`config.mk`:
```
export PLATFORM = ihp-sg13g2
export DESIGN_NAME = deadlock_report_scheduler
export DESIGN_NICKNAME = d
export VERILOG_FILES = /design/src/rtl/deadlock_report_scheduler.sv
export SDC_FILE = /design/constraint.sdc
export NUM_CORES = 1
export LEC_CHECK = 0
export ABC_AREA = 0
export BUFFER_PORTS_ARGS = -buffer_cell sg13g2_buf_2
export CAP_MARGIN = 10
export CELL_PAD_IN_SITES_DETAIL_PLACEMENT = 1
export CELL_PAD_IN_SITES_GLOBAL_PLACEMENT = 2
export CORE_AREA = 30 30 204 207
export CTS_BUF_LIST = sg13g2_buf_4
export CTS_CLUSTER_DIAMETER = 30
export DETAILED_ROUTE_END_ITERATION = 12
export DIE_AREA = 0 0 234 237
export PLACE_DENSITY_LB_ADDON = 0.1
export SLEW_MARGIN = 20
export SYNTH_ARGS = -nofsm -noshare
export SYNTH_HDL_FRONTEND = slang
export SYNTH_SLANG_ARGS = --single-unit
```
`constraint.sdc`:
```
create_clock -name clock_i -period 3.5 [get_ports clock_i]
set_clock_uncertainty 0.2 [all_clocks]
set_input_delay 0.175 -clock clock_i [delete_from_list [all_inputs] [get_ports clock_i]]
set_output_delay 0.175 -clock clock_i [all_outputs]
set_load 0.01 [all_outputs]
```
`src/rtl/deadlock_report_scheduler.sv`:
```
// Deadlock report scheduler: qualifies per-monitor block flags against a
// persistence threshold and arbitrates qualified channels round-robin onto a
// single valid/ready report port, with a sticky deadlock summary flag.
module deadlock_report_scheduler #(
  parameter int unsigned NUM_MON = 4,
  parameter int unsigned CNT_W   = 16,
  parameter int unsigned IDX_W   = 2
) (
  input  logic               clock_i,
  input  logic               reset_i,
  input  logic               enable_i,
  input  logic               clear_i,
  input  logic [CNT_W-1:0]   threshold_i,
  input  logic [NUM_MON-1:0] mon_block_i,
  output logic               rpt_valid_o,
  input  logic               rpt_ready_i,
  output logic [IDX_W-1:0]   rpt_idx_o,
  output logic [CNT_W-1:0]   rpt_cycles_o,
  output logic               deadlock_o
);

  typedef enum logic {
    IDLE   = 1'b0,
    REPORT = 1'b1
  } state_e;

  localparam logic [CNT_W-1:0] CNT_MAX  = '1;
  localparam logic [IDX_W-1:0] LAST_IDX = IDX_W'(NUM_MON - 1);

  state_e             state_q,      state_d;
  logic [CNT_W-1:0]   cnt_q [NUM_MON];
  logic [CNT_W-1:0]   cnt_d [NUM_MON];
  logic [NUM_MON-1:0] pending_q,    pending_d;
  logic [NUM_MON-1:0] reported_q,   reported_d;
  logic [IDX_W-1:0]   rr_ptr_q,     rr_ptr_d;
  logic [IDX_W-1:0]   rpt_idx_q,    rpt_idx_d;
  logic [CNT_W-1:0]   rpt_cycles_q, rpt_cycles_d;
  logic               rpt_valid_q,  rpt_valid_d;
  logic               deadlock_q,   deadlock_d;

  logic [CNT_W-1:0]   eff_thr;
  logic               sel_found;
  logic [IDX_W-1:0]   sel_idx;
  logic [CNT_W-1:0]   sel_cnt;

  // A zero threshold behaves as a threshold of one.
  assign eff_thr = (threshold_i == '0) ? CNT_W'(1) : threshold_i;

  // Round-robin pick: first pending channel at or above rr_ptr, else lowest pending.
  always_comb begin
    sel_found = 1'b0;
    sel_idx   = '0;
    sel_cnt   = '0;
    for (int i = 0; i < NUM_MON; i++) begin
      if (!sel_found && pending_q[i] && (IDX_W'(i) >= rr_ptr_q)) begin
        sel_found = 1'b1;
        sel_idx   = IDX_W'(i);
      end
    end
    for (int i = 0; i < NUM_MON; i++) begin
      if (!sel_found && pending_q[i]) begin
        sel_found = 1'b1;
        sel_idx   = IDX_W'(i);
      end
    end
    for (int i = 0; i < NUM_MON; i++) begin
      if (sel_idx == IDX_W'(i)) begin
        sel_cnt = cnt_q[i];
      end
    end
  end

  // Next-state: report FSM, per-channel persistence counters and qualification.
  always_comb begin
    logic             accept;
    logic [CNT_W-1:0] inc;

    state_d      = state_q;
    cnt_d        = cnt_q;
    pending_d    = pending_q;
    reported_d   = reported_q;
    rr_ptr_d     = rr_ptr_q;
    rpt_idx_d    = rpt_idx_q;
    rpt_cycles_d = rpt_cycles_q;
    rpt_valid_d  = rpt_valid_q;
    deadlock_d   = deadlock_q;
    accept       = 1'b0;
    inc          = '0;

    case (state_q)
      IDLE: begin
        rpt_valid_d = 1'b0;
        if (sel_found) begin
          state_d      = REPORT;
          rpt_valid_d  = 1'b1;
          rpt_idx_d    = sel_idx;
          rpt_cycles_d = sel_cnt;
        end
      end
      REPORT: begin
        rpt_valid_d = 1'b1;
        if (rpt_ready_i) begin
          accept      = 1'b1;
          state_d     = IDLE;
          rpt_valid_d = 1'b0;
          deadlock_d  = 1'b1;
          rr_ptr_d    = (rpt_idx_q == LAST_IDX) ? '0 : rpt_idx_q + IDX_W'(1);
        end
      end
      default: begin
        state_d     = IDLE;
        rpt_valid_d = 1'b0;
      end
    endcase

    for (int i = 0; i < NUM_MON; i++) begin
      inc = (cnt_q[i] == CNT_MAX) ? CNT_MAX : cnt_q[i] + CNT_W'(1);
      if (enable_i && mon_block_i[i]) begin
        cnt_d[i] = inc;
        if (!reported_q[i] && (inc == eff_thr)) begin
          pending_d[i] = 1'b1;
        end
      end else begin
        cnt_d[i] = '0;
      end
      // Acceptance overrides a same-cycle set so a saturated channel is not re-reported.
      if (accept && (rpt_idx_q == IDX_W'(i))) begin
        pending_d[i]  = 1'b0;
        reported_d[i] = 1'b1;
      end
      // A dropped condition re-arms the channel and wins over acceptance.
      if (enable_i && !mon_block_i[i]) begin
        pending_d[i]  = 1'b0;
        reported_d[i] = 1'b0;
      end
    end

    if (clear_i) begin
      state_d      = IDLE;
      for (int i = 0; i < NUM_MON; i++) begin
        cnt_d[i] = '0;
      end
      pending_d    = '0;
      reported_d   = '0;
      rr_ptr_d     = '0;
      rpt_idx_d    = '0;
      rpt_cycles_d = '0;
      rpt_valid_d  = 1'b0;
      deadlock_d   = 1'b0;
    end
  end

  // State and datapath registers.
  always_ff @(posedge clock_i or negedge reset_i) begin
    if (!reset_i) begin
      state_q      <= IDLE;
      for (int i = 0; i < NUM_MON; i++) begin
        cnt_q[i] <= '0;
      end
      pending_q    <= '0;
      reported_q   <= '0;
      rr_ptr_q     <= '0;
      rpt_idx_q    <= '0;
      rpt_cycles_q <= '0;
      rpt_valid_q  <= 1'b0;
      deadlock_q   <= 1'b0;
    end else begin
      state_q      <= state_d;
      cnt_q        <= cnt_d;
      pending_q    <= pending_d;
      reported_q   <= reported_d;
      rr_ptr_q     <= rr_ptr_d;
      rpt_idx_q    <= rpt_idx_d;
      rpt_cycles_q <= rpt_cycles_d;
      rpt_valid_q  <= rpt_valid_d;
      deadlock_q   <= deadlock_d;
    end
  end

  assign rpt_valid_o  = rpt_valid_q;
  assign rpt_idx_o    = rpt_idx_q;
  assign rpt_cycles_o = rpt_cycles_q;
  assign deadlock_o   = deadlock_q;

endmodule

```
# Yosys cells after proc, flatten, opt, wreduce, memory -nomap -nowiden
# Cells that the tools add are included.
dict set report classes {
  add_sub_neg 5
  mul 0
  div_mod_pow 0
  n_lt_le_gt_ge 3
  eq_ne 15
  n_shift 0
  muxes 74
  n_bitwise 1
  n_reduce_logical 65
}
# cell n
set op_table {}
lappend op_table {{2-to-1 mux 16 bit} 16}
lappend op_table {{adder 16 x 1 -> 16 bit (second input constant)} 4}
lappend op_table {{equality test 16 bit} 4}
lappend op_table {{equality test 16 bit (second input constant)} 4}
lappend op_table {{2-to-1 mux 64 bit} 1}
lappend op_table {{2-to-1 mux 1 bit} 41}
lappend op_table {{nonzero test 4 bit} 8}
lappend op_table {{logical AND 1 bit} 26}
lappend op_table {{2-to-1 mux 2 bit} 13}
lappend op_table {{zero test 16 bit} 1}
lappend op_table {{zero test 1 bit} 15}
lappend op_table {{AND reduction 2 bit} 6}
lappend op_table {{nonzero test 3 bit} 4}
lappend op_table {{equality test 2 bit (second input constant)} 4}
lappend op_table {{2-to-1 mux 4 bit} 2}
lappend op_table {{nonzero test 2 bit} 3}
lappend op_table {{equality test 2 x 1 -> 1 bit (second input constant)} 2}
lappend op_table {{>= comparator 1 x 2 -> 1 bit (first input constant)} 2}
lappend op_table {{zero test 2 bit} 2}
lappend op_table {{adder 2 x 1 -> 2 bit (second input constant)} 1}
lappend op_table {{>= comparator 2 bit (first input constant)} 1}
lappend op_table {{!= test 2 bit (second input constant)} 1}
lappend op_table {{one-hot mux 1 bit (2 select lines)} 1}
lappend op_table {{NOT 1 bit} 1}
dict set report totals {
  reg_bits 94
  latch_bits 0
  ramBits 0
  rom_bits 0
  in_bits 25
  output_inout_bits 20
  elab_cells 180
  mem_count 0
}

# Longest topological paths before layout
# Gate-level depths: netlist of run 1.
dict set report logic_depth {
  depth_word 34
  ltp_mapped 10
  mapped_depth_nobuf 7
}

# Least setup slack after synthesis of run 1
# Ideal clock, no wire load.
dict set report synth_path {
  path_type {register to register}
  from {reg cnt_q[17] (netlist name)}
  to {reg pending_q[2]}
  arrival_time_ns 1.470
  path_slack_ns 1.713
  path_stages_with_launch 11
  synth_period_minus_slack_ns 1.787
  cell_sequence {dfrbpq_1 > buf_8 > nand4_1 > buf_4 > nor4_2 > buf_8 > nand4_1 > a22oi_1 > nand4_1 > nor4_2 > a21o_1}
}
dict set report synth_via {
  elab_chain_len 6
  elab_cells_between_ends 7
}
# element line
set synth_lines {}
lappend synth_lines {{start, declared} 31} ;# logic [CNT_W-1:0] cnt_q [NUM_MON];
lappend synth_lines {{start signal, assigned} 169} ;# cnt_q <= cnt_d;
lappend synth_lines {{adder 16 x 1 -> 16 bit or equality test 16 bit (tied branches)} 117} ;# inc = (cnt_q[i] == CNT_MAX) ? CNT_MAX : cnt_q[i] + CNT_W'(1);
lappend synth_lines {{2-to-1 mux 16 bit *} 117}
lappend synth_lines {{equality test 16 bit *} 120} ;# if (!reported_q[i] && (inc == eff_thr)) begin
lappend synth_lines {{logical AND 1 bit *} 120}
lappend synth_lines {{nonzero test 4 bit (no source line) *} n/a}
lappend synth_lines {{AND reduction 2 bit (no source line) *} n/a}
lappend synth_lines {{end signal, assigned} 170} ;# pending_q <= pending_d;
lappend synth_lines {{end, declared} 33} ;# logic [NUM_MON-1:0] pending_q, pending_d;
# Every way passes the cells marked *; elsewhere a longest branch is shown, timed or not.
# A chain may end at the register's enable or synchronous reset.

# Final worst setup path of run 1
dict set report layout_path {
  from {reg cnt_q[4] (netlist name)}
  to {reg pending_q[3]}
}
# The elaborated chain is that of the path after synthesis.

==> summary.md, run 1 <==
| Metric | Value |
|---|---|
| Syn Area/Cell | `13.5 µm²` |
| Fin crit share | `65.4%` |
| Insertion delay to the later sink of the worst-skew pair | `0.32 ns` |
| DIE AREA | `55500 µm²` |
| DRC Markers | `0` |
| PortBufs | `44` |
| Slowest stage delay, CP | `0.36 ns` |
| Req. time, crit path | `3.48 ns` |
| WS Path Type | `flip-flop to flip-flop` |
| Nature of the critical path startpoint | `flip-flop` |
| # clock sinks | `94` |
| Max-fanout violation count | `1` |
| First-pass GRT wire length | `58100 µm` |
| GR Overflow Total | `0` |
| Die width | `234 µm` |
| WL per Instance | `38.6 µm` |
| Sequential fraction of the synthesis area | `35.0%` |
| Slew headroom | `73.2%` |
| CTS Buf Count | `17` |
| Max VDD drop | `3.33 mV` |
| DR WL Metal3 | `17700 µm` |
| Failing checks | `max-fanout violations` |
| Starting Density | `43.5%` |
| Total Neg Setup Slack | `0 ns` |
| Syn_nets | `1001` |
| WHS | `0.0350 ns` |
| Crit. End Element | `flip-flop` |
| Worst Path Max Fanout | `8` |
| Cells after synthesis | `976` |
| Hold Path Depth | `4` |
| Setup Buffers After CTS | `0` |
| P&R area growth vs syn | `2.95%` |
| CTS tree | `done` |
| Pwr dens | `151 nW/µm²` |
| Clk root buf | `buf_4` |
| Synth cell types | `33` |
| Top Metal Used | `Metal5` |
| Status | `complete, but fails checks` |
| Synthesis Warnings | `1` |
| Share of layout cells above drive strength 1 | `6.92%` |
| CP arrival | `2.27 ns` |
| # IOs | `45` |
| Reg clk slew, reported paths | `0.05 ns` |
| Worst slew pin tran | `0.671 ns` |
| Leakage | `989 nW` |
| FF-to-FF path depth | `9` |
| Cell area after synthesis | `13200 µm²` |
| Max Clock Freq | `0.437 GHz` |
| Crit-path cells | `nand4_1, nor2_1, nand2_1, buf_1, buf_1, a21oi_1, and4_1, nand4_1, o21ai_1` |
| Core Box Area | `30200 µm²` |
| Dpl hpwl | `31400 µm` |
| Final Non-Filler Cells | `1011` |
| Global placement routability congestion | `0.536` |
| Nets | `1036` |
| Vias in the first global route | `7668` |
| # diodes | `0` |
| Tap cells | `0` |
| Final Hold Viols | `0` |
| Final Max Slew Viols | `0` |
| Most frequent cells in the layout | `94 x dfrbpq_1, 87 x buf_1, 85 x a21oi_1` |
| Post-synthesis register bit count | `94` |
| Initial antenna violation count | `0` |
| Commonest non-fill, non-tap cell in the layout | `dfrbpq_1` |
| Row cnt | `46` |
| Final wirelength | `39000 µm` |
| Largest net degree at the start of global routing | `17` |
| Cells after DPL | `984` |
| Cts repair resizes | `0` |
| Final min period | `2.29 ns` |
| Maximum clock path buffer count | `2` |
| Final Worst Setup Slack | `1.21 ns` |
| Pre-antenna DRT Iters | `5` |
| RSZ-0062 raised after global routing | `false` |
| Vias per cell | `7.48` |
| # setup viols final | `0` |
| Total track usage | `9.35%` |
| Post-DRT Antenna Nets | `0` |
| Die Y | `237 µm` |
| Setup WS pre-CTS | `1.28 ns` |
| Critical-path top delay cell | `nand4_1` |
| Metal4 wire len | `1770 µm` |
| H-tree depth | `4` |
| Ys flop type | `dfrbpq_1` |
| Routed vias | `7561` |
| Class of the worst hold path | `input port to flip-flop` |
| Metal2 wire length | `19400 µm` |
| DR iter-0 viols | `552` |
| Number of max-cap violations | `0` |
## repair_timing
action                                  in CTS  in global routing
hold buffers                                 8                  0
endpoints found under the hold margin       15                  0
endpoints found under the setup margin       0                  0
## synth_stat cells (11+ instances only)
| cell | number | area (µm²) |
|---|---|---|
| nor2_1 | 79 | 573 |
| xor2_1 | 20 | 290 |
| and4_1 | 14 | 203 |
| a21o_1 | 13 | 165 |
| a221oi_1 | 35 | 508 |
| nor3_1 | 44 | 399 |
| xnor2_1 | 39 | 566 |
| buf_1 | 85 | 617 |
| inv_1 | 49 | 267 |
| buf_2 | 32 | 290 |
| nor2b_1 | 35 | 318 |
| dfrbpq_1 | 94 | 4600 |
| nand4_1 | 43 | 468 |
| o21ai_1 | 59 | 535 |
| nand3_1 | 51 | 463 |
| and2_1 | 16 | 145 |
| nor4_1 | 11 | 120 |
| a21oi_1 | 85 | 771 |
| mux2_1 | 14 | 254 |
| nand2_1 | 72 | 523 |
| a22oi_1 | 29 | 315 |
## worst max-delay path, delay by kind of cell (launching register included)
family	cells	cell delay (ns)
flops	1	0.27
compound gates	2	0.20
buf+inv	2	0.36
simple gates	5	1.14
## metrics by stage
| stage | power (mW) | utilization (%) | cell area [µm²] |
|---|---|---|---|
| 6_report | 2.04 | 44.8 | 13500 |
| 5_1_grt | 2.10 | 44.8 | 13500 |
| 4_1_cts | 2.05 | 44.8 | 13500 |
| 3_5_place_dp | 1.61 | 43.5 | 13200 |
| 3_3_place_gp | 1.61 | 43.5 | 13200 |
| 2_1_floorplan | 1.54 | - | 13200 |
## power by group
group | internal [mW] | switching, mW | total [mW]
combinational | 0.0486 | 0.0997 | 0.148
sequential | 1.45 | 0.00165 | 1.45
clock | 0.180 | 0.267 | 0.447
## cell families (layout without fill, tap and decap cells)
| family | after synthesis | after routing | share of synthesized area (%) |
|---|---|---|---|
| and+or+nand+nor | 416 | 416 | 29.2 |
| AOI/OAI and AO/OA | 221 | 221 | 17.4 |
| buffers and inverters | 172 | 207 | 9.86 |
| DFF | 94 | 94 | 35.0 |
| muxes | 14 | 14 | 1.93 |
| xor gates and xnor gates | 59 | 59 | 6.51 |
## flip-flops by register name, indices dropped and copies added, names as in the netlist
register,flops
rpt_cycles_o,16
rpt_valid_o,1
deadlock_o,1
pending_q,4
cnt_q,64
rpt_idx_o,2
rr_ptr_q,2
reported_q,4
## path summary, 6_finish.rpt
kind / startpoint / endpoint / slack [ns]
max in group asynchronous: reset_i / rpt_cycles_o[5] / 1.88
min in group asynchronous: reset_i / cnt_q[33] / 0.27
hold / removal: mon_block_i[3] / reported_q[3] / 0.03
setup reg to reg: cnt_q[4] / pending_q[3] / 1.21
setup / recovery: cnt_q[4] / pending_q[3] / 1.21
hold reg to reg: deadlock_o / deadlock_o / 0.10
## layer usage
layer / vias to the layer above / global-route usage [%]
Metal5: - / 0.100
Metal4: 13 / 0.391
Metal3: 243 / 14.9
Metal2: 3740 / 22.9
Metal1: 3565 / -
## final cells by class
cell class	count	area [µm²]
Fill cell	2196	16700
Multi-Input combinational cell	710	7250
Sequential cell	94	4600
Timing Repair Buffer	139	1160
Inverter	49	267
Clock buffer	17	247
Clock inverter	2	10.9
No activity file was read; power rests on OpenSTA's default activity.
==> run 2: changes to the inputs <==
--- a/config.mk
+++ b/config.mk
@@ -10,11 +10,11 @@
 export CAP_MARGIN = 10
 export CELL_PAD_IN_SITES_DETAIL_PLACEMENT = 1
 export CELL_PAD_IN_SITES_GLOBAL_PLACEMENT = 2
-export CORE_AREA = 30 30 204 207
+export CORE_AREA = 30 30 213 216
 export CTS_BUF_LIST = sg13g2_buf_4
 export CTS_CLUSTER_DIAMETER = 30
 export DETAILED_ROUTE_END_ITERATION = 12
-export DIE_AREA = 0 0 234 237
+export DIE_AREA = 0 0 243 246
 export PLACE_DENSITY_LB_ADDON = 0.1
 export SLEW_MARGIN = 20
 export SYNTH_ARGS = -nofsm -noshare
==> constraint.sdc (replaced) <==
create_clock -name clock_i -period 2.39 [get_ports clock_i]
set_clock_uncertainty 0.2 [all_clocks]
set_input_delay 0.1195 -clock clock_i [delete_from_list [all_inputs] [get_ports clock_i]]
set_output_delay 0.1195 -clock clock_i [all_outputs]
set_load 0.01 [all_outputs]
==> summary.md, run 2 (synthesis gave the netlist of run 1 again) <==
| Metric | Value |
|---|---|
| Class of the worst hold path | `input port to flip-flop (unchanged)` |
| Vias per cell | `7.39 (was 7.48)` |
| Final Hold Viols | `0 (unchanged)` |
| Routed vias | `7590 (was 7561)` |
| PortBufs | `44 (unchanged)` |
| Final min period | `2.15 ns` |
| FF-to-FF path depth | `8 (was 9)` |
| Nature of the critical path startpoint | `input port (was flip-flop)` |
| Crit. End Element | `flip-flop (unchanged)` |
| Hold Path Depth | `5 (was 4)` |
| Clk root buf | `buf_4 (unchanged)` |
| Pre-antenna DRT Iters | `4 (was 5)` |
| Total Neg Setup Slack | `0 ns (unchanged)` |
| # diodes | `0 (unchanged)` |
| Pwr dens | `219 nW/µm² (was 151 nW/µm²)` |
| CTS tree | `done (unchanged)` |
| Setup WS pre-CTS | `0.265 ns (was 1.28 ns)` |
| Setup Buffers After CTS | `0 (unchanged)` |
| Hold buffer count at CTS | `14 (was 8)` |
| RSZ-0062 raised after global routing | `false (unchanged)` |
| Cts repair resizes | `0 (unchanged)` |
| Number of max-cap violations | `0 (unchanged)` |
| Share of layout cells above drive strength 1 | `7.01% (was 6.92%)` |
| Worst Path Max Fanout | `6 (was 8)` |
| Final Worst Setup Slack | `0.238 ns (was 1.21 ns)` |
| WHS | `0.0246 ns (was 0.0350 ns)` |
| Status | `complete, but fails checks (unchanged)` |
| Max Clock Freq | `0.465 GHz` |
| Die width | `243 µm (was 234 µm)` |
| R2R Setup Slk | `0.24 ns (was 1.21 ns)` |
| Post-DRT Antenna Nets | `0 (unchanged)` |
| Failing checks | `max-fanout violations (unchanged)` |
| DRC Markers | `0 (unchanged)` |
| P&R area growth vs syn | `4.28% (was 2.95%)` |
| Slew headroom | `80.7% (was 73.2%)` |
| Req. time, crit path | `2.39 ns (was 3.48 ns)` |
| Final Max Slew Viols | `0 (unchanged)` |
| Vias in the first global route | `7598 (was 7668)` |
| DR iter-0 viols | `578 (was 552)` |
| Total track usage | `9.01% (was 9.35%)` |
| Start of the worst register-to-register path | `cnt_q[52] (was cnt_q[4])` |
| Max FFs per register | `64 (unchanged)` |
| DIE AREA | `59800 µm² (was 55500 µm²)` |
| Min-Delay Endpoint | `pending_q[1] (was reported_q[3])` |
| Core Box Area | `33800 µm² (was 30200 µm²)` |
| Tap cells | `0 (unchanged)` |
| GR Overflow Total | `0 (unchanged)` |
| Final wirelength | `40900 µm (was 39000 µm)` |
| CP arrival | `2.15 ns (was 2.27 ns)` |
| Row cnt | `49 (was 46)` |
| # clock sinks | `94 (unchanged)` |
| Reg clk slew, reported paths | `0.07 ns (was 0.05 ns)` |
| # setup viols final | `0 (unchanged)` |
| Max VDD drop | `5.56 mV (was 3.33 mV)` |
| Worst slew pin tran | `0.483 ns (was 0.671 ns)` |
| Die Y | `246 µm (was 237 µm)` |
| WS Path Type | `input port to flip-flop (was flip-flop to flip-flop)` |
| First-pass GRT wire length | `60200 µm (was 58100 µm)` |
| WL per Instance | `39.8 µm (was 38.6 µm)` |
| # IOs | `45 (unchanged)` |
| H-tree depth | `4 (unchanged)` |
| Starting Density | `38.9% (was 43.5%)` |
| Most frequent cells in the layout | `95 x buf_1, 94 x dfrbpq_1, 85 x a21oi_1 (was 94 x dfrbpq_1, 87 x buf_1, 85 x a21oi_1)` |
| Maximum clock path buffer count | `2 (unchanged)` |
| Nets | `1052 (was 1036)` |
| Hold Path Origin | `threshold_i[1] (was mon_block_i[3])` |
| Pwr Total | `3.00 mW (was 2.04 mW)` |
| Dpl hpwl | `32800 µm (was 31400 µm)` |
| Initial antenna violation count | `0 (unchanged)` |
| Reg with most FFs | `cnt_q (unchanged)` |
| Insertion delay to the later sink of the worst-skew pair | `0.32 ns (about the same)` |
| Leakage | `1210 nW (was 989 nW)` |
| Filler cells | `2472 (was 2196)` |
| CTS Buf Count | `17 (unchanged)` |
| Max-fanout violation count | `1 (unchanged)` |
| Commonest non-fill, non-tap cell in the layout | `buf_1 (was dfrbpq_1)` |
| Global placement routability congestion | `0.514 (was 0.536)` |
| Largest net degree at the start of global routing | `17 (unchanged)` |
| Fin crit share | `90.0%` |
| RR Endpoint | `pending_q[0] (was pending_q[3])` |
[run 2: changes by cell type in the layout (fill, tap and decap cells not counted)]
cell / previous run / this run
buf_2: 44 / 46
buf_1: 87 / 95
dlygate4sd3_1: 8 / 14
[run 2: metrics by stage]
| step | util [%] | instance area, µm² | instances |
|---|---|---|---|
| 2_1_floorplan | - | 13200 | 976 |
| 3_3_place_gp | 39.2 | 13200 | 994 |
| 3_5_place_dp | 39.2 | 13200 | 994 |
| 4_1_cts | 40.6 | 13700 | 1027 |
| 5_1_grt | 40.6 | 13700 | 1027 |
| 6_report | 40.6 | 13700 | 1027 |
[run 2: worst max-delay path, cell delays in order]
cell,delay (ns)
dlygate4sd3_1,0.36
buf_2,0.13
nor2b_1,0.42
nand2_1,0.18
nor4_1,0.26
nand4_1,0.16
or4_1,0.24
nor4_2,0.14
a21o_1,0.14
[run 2: final cells by class]
cell class | count | area (µm²) | area share (%)
flip-flops and latches | 94 | 4600 | 33.6
clock inverters | 2 | 10.9 | 0.0794
inverters | 49 | 267 | 1.94
multi-input cells | 710 | 7250 | 52.9
repair buffers | 155 | 1340 | 9.74
clock buffers | 17 | 247 | 1.80
[run 2: how the worst max path moves through the flow]
stage              start           end  slack, ns  depth (start not counted)
2_1_floorplan  cnt_q[17]  pending_q[2]       0.60                         10
3_3_place_gp    enable_i  pending_q[2]       0.23                          8
3_5_place_dp    enable_i  pending_q[2]       0.27                          8
4_1_cts         enable_i  pending_q[2]       0.22                          9
5_1_grt         enable_i  pending_q[2]       0.07                          9
6_report        enable_i  pending_q[2]       0.24                          9
[run 2: metal layers]
layer	GRT usage, %	vias up	wire length [µm]
Metal3	14.2	258	18500
Metal5	0	-	3
Metal4	0.258	2	1740
Metal1	-	3585	-
Metal2	22.4	3745	20700
[run 2: power by group]
part | switching [mW] | internal, mW
combinational | 0.148 | 0.0765
sequential | 0.00249 | 2.12
clock | 0.389 | 0.263
total | 0.540 | 2.46
==> run 3: changes to the inputs <==
==> constraint.sdc (replaced) <==
create_clock -name clock_i -period 2.25 [get_ports clock_i]
set_clock_uncertainty 0.2 [all_clocks]
set_input_delay 0.1125 -clock clock_i [delete_from_list [all_inputs] [get_ports clock_i]]
set_output_delay 0.1125 -clock clock_i [all_outputs]
set_load 0.01 [all_outputs]
==> summary.md, run 3 (synthesis gave the netlist of run 1 again) <==
| Metric | Value |
|---|---|
| Placed cell area | `13400 µm² (was 13200 µm²)` |
| Cts repair resizes | `0 (unchanged)` |
| Reg clk slew, reported paths | `0.06 ns (was 0.07 ns)` |
| Cells after DPL | `1011 (was 994)` |
| Final min period | `2.17 ns` |
| Post-DRT Antenna Nets | `0 (unchanged)` |
| Initial antenna violation count | `0 (unchanged)` |
| DRC Markers | `0 (unchanged)` |
| CTS Buf Count | `17 (unchanged)` |
| Flop pwr share | `70.8% (was 70.7%)` |
| Filler cells | `2490 (was 2472)` |
| Starting Density | `38.9% (unchanged)` |
| Hold buffer count at CTS | `11 (was 14)` |
| Vias per cell | `7.30 (was 7.39)` |
| Insertion delay to the later sink of the worst-skew pair | `0.32 ns (about the same)` |
| Tap cells | `0 (unchanged)` |
| DR WL Metal3 | `18100 µm (was 18500 µm)` |
| Setup WS pre-CTS | `0.162 ns (was 0.265 ns)` |
| Vias in the first global route | `7640 (was 7598)` |
| Comb power frac | `7.5% (about the same)` |
| Failing checks | `max-fanout violations (unchanged)` |
| Largest net degree at the start of global routing | `17 (unchanged)` |
| Final Non-Filler Cells | `1041 (was 1027)` |
| Status | `complete, but fails checks (unchanged)` |
| Worst slew pin tran | `0.463 ns (was 0.483 ns)` |
| Nets | `1066 (was 1052)` |
| Util after Layout | `40.8% (was 40.6%)` |
| Reg with most FFs | `cnt_q (unchanged)` |
| Max-fanout violation count | `1 (unchanged)` |
| WHS | `0.0197 ns (was 0.0246 ns)` |
| Clock network fraction of total power | `21.7% (was 21.8%)` |
| Max Clock Freq | `0.461 GHz` |
| First-pass GRT wire length | `59100 µm (was 60200 µm)` |
| Total track usage | `8.78% (was 9.01%)` |
| Share of layout cells above drive strength 1 | `7.01% (about the same)` |
| Commonest non-fill, non-tap cell in the layout | `buf_1 (unchanged)` |
| Core Box Area | `33800 µm² (unchanged)` |
| Number of max-cap violations | `0 (unchanged)` |
| Final wirelength | `40100 µm (was 40900 µm)` |
| Metal4 wire len | `1660 µm (was 1740 µm)` |
| DIE AREA | `59800 µm² (unchanged)` |
| CTS tree | `done (unchanged)` |
| Sw Ratio | `17.9% (was 18.0%)` |
| Final Max Slew Viols | `0 (unchanged)` |
| Global placement routability congestion | `0.504 (was 0.514)` |
| RSZ-0062 raised after global routing | `false (unchanged)` |
| Final Worst Setup Slack | `0.0803 ns (was 0.238 ns)` |
| Class of the worst hold path | `input port to flip-flop (unchanged)` |
| Dpl hpwl | `32700 µm (was 32800 µm)` |
| # clock sinks | `94 (unchanged)` |
| # diodes | `0 (unchanged)` |
| Pre-antenna DRT Iters | `5 (was 4)` |
| Setup Buffers After CTS | `0 (unchanged)` |
| Most frequent cells in the layout | `111 x buf_1, 94 x dfrbpq_1, 85 x a21oi_1 (was 95 x buf_1, 94 x dfrbpq_1, 85 x a21oi_1)` |
| Req. time, crit path | `2.24 ns (was 2.39 ns)` |
| Crit. End Element | `flip-flop (unchanged)` |
| Max VDD drop | `2.83 mV (was 5.56 mV)` |
| Clk root buf | `buf_4 (unchanged)` |
| # setup viols final | `0 (unchanged)` |
| Fin area | `13800 µm² (was 13700 µm²)` |
| CP arrival | `2.16 ns (was 2.15 ns)` |
| PortBufs | `44 (unchanged)` |
| DR iter-0 viols | `545 (was 578)` |
| Nature of the critical path startpoint | `flip-flop (was input port)` |
| Fin crit share | `96.4%` |
| Leakage | `1200 nW (was 1210 nW)` |
| H-tree depth | `4 (unchanged)` |
| Pwr Total | `3.18 mW (was 3.00 mW)` |
| Row cnt | `49 (unchanged)` |
| Routed vias | `7603 (was 7590)` |
| Internal power | `2.61 mW (was 2.46 mW)` |
| P&R area growth vs syn | `4.86% (was 4.28%)` |
| WL per Instance | `38.5 µm (was 39.8 µm)` |
| GR Overflow Total | `0 (unchanged)` |
| Switching power | `570 µW (was 540 µW)` |
| # IOs | `45 (unchanged)` |
| Max FFs per register | `64 (unchanged)` |
| Metal2 wire length | `20200 µm (was 20700 µm)` |
| Top Metal Used | `Metal5 (unchanged)` |
| Pwr dens | `231 nW/µm² (was 219 nW/µm²)` |
| Total Neg Setup Slack | `0 ns (unchanged)` |
| Die width | `243 µm (unchanged)` |
| Slew headroom | `81.5% (was 80.7%)` |
| Maximum clock path buffer count | `2 (unchanged)` |
| Die Y | `246 µm (unchanged)` |
| Worst Path Max Fanout | `7 (was 6)` |
| Final Hold Viols | `0 (unchanged)` |
| R2R Setup Slk | `0.08 ns (was 0.24 ns)` |
| WS Path Type | `flip-flop to flip-flop (was input port to flip-flop)` |
==> run 3: changes by cell type in the layout (fill, tap and decap cells not counted) <==
| cell | change |
|---|---|
| buf_1 | +16 |
| buf_2 | +1 |
| dlygate4sd3_1 | -3 |
==> run 3: area by class of cell <==
type                    count  area (µm²)  area share (%)
clock inverters             2        10.9          0.0789
clock buffers              17         247            1.79
inverters                  49         267            1.93
multi-input cells         710        7250            52.6
flip-flops and latches     94        4600            33.4
repair buffers            169        1410            10.2
==> run 3: routing by layer <==
layer / GRT usage (%) / up-vias
Metal5: 0 / -
Metal4: 0.308 / 6
Metal3: 14.0 / 254
Metal2: 21.5 / 3720
Metal1: - / 3623
==> run 3: path summary, 6_finish.rpt <==
path                                     start            to  depth (start not counted)
worst max-delay path                 cnt_q[17]  pending_q[2]                          8
worst min-delay path            threshold_i[3]  pending_q[3]                          6
worst max register to register       cnt_q[17]  pending_q[2]                          8
max in group asynchronous              reset_i     cnt_q[21]                          5
min in group asynchronous              reset_i  pending_q[0]                          2
worst min register to register      deadlock_o    deadlock_o                          2
==> run 3: critical path: stages, from the launching register on <==
cell and delay (ns):
dfrbpq_1 0.26, nand4_1 0.34, nor4_2 0.38, buf_1 0.21
nand2_1 0.11, a22oi_1 0.10, nand4_1 0.16, nor4_2 0.17
a21o_1 0.13
==> run 3: power by group through the flow <==
stage	clock, mW	sequential (mW)	combinational [mW]
finish	0.690	2.25	0.237
global route	0.773	2.25	0.257
CTS	0.713	2.25	0.235
detailed placement	0	2.29	0.223
global placement	0	2.29	0.219
floorplan	0	2.29	0.115
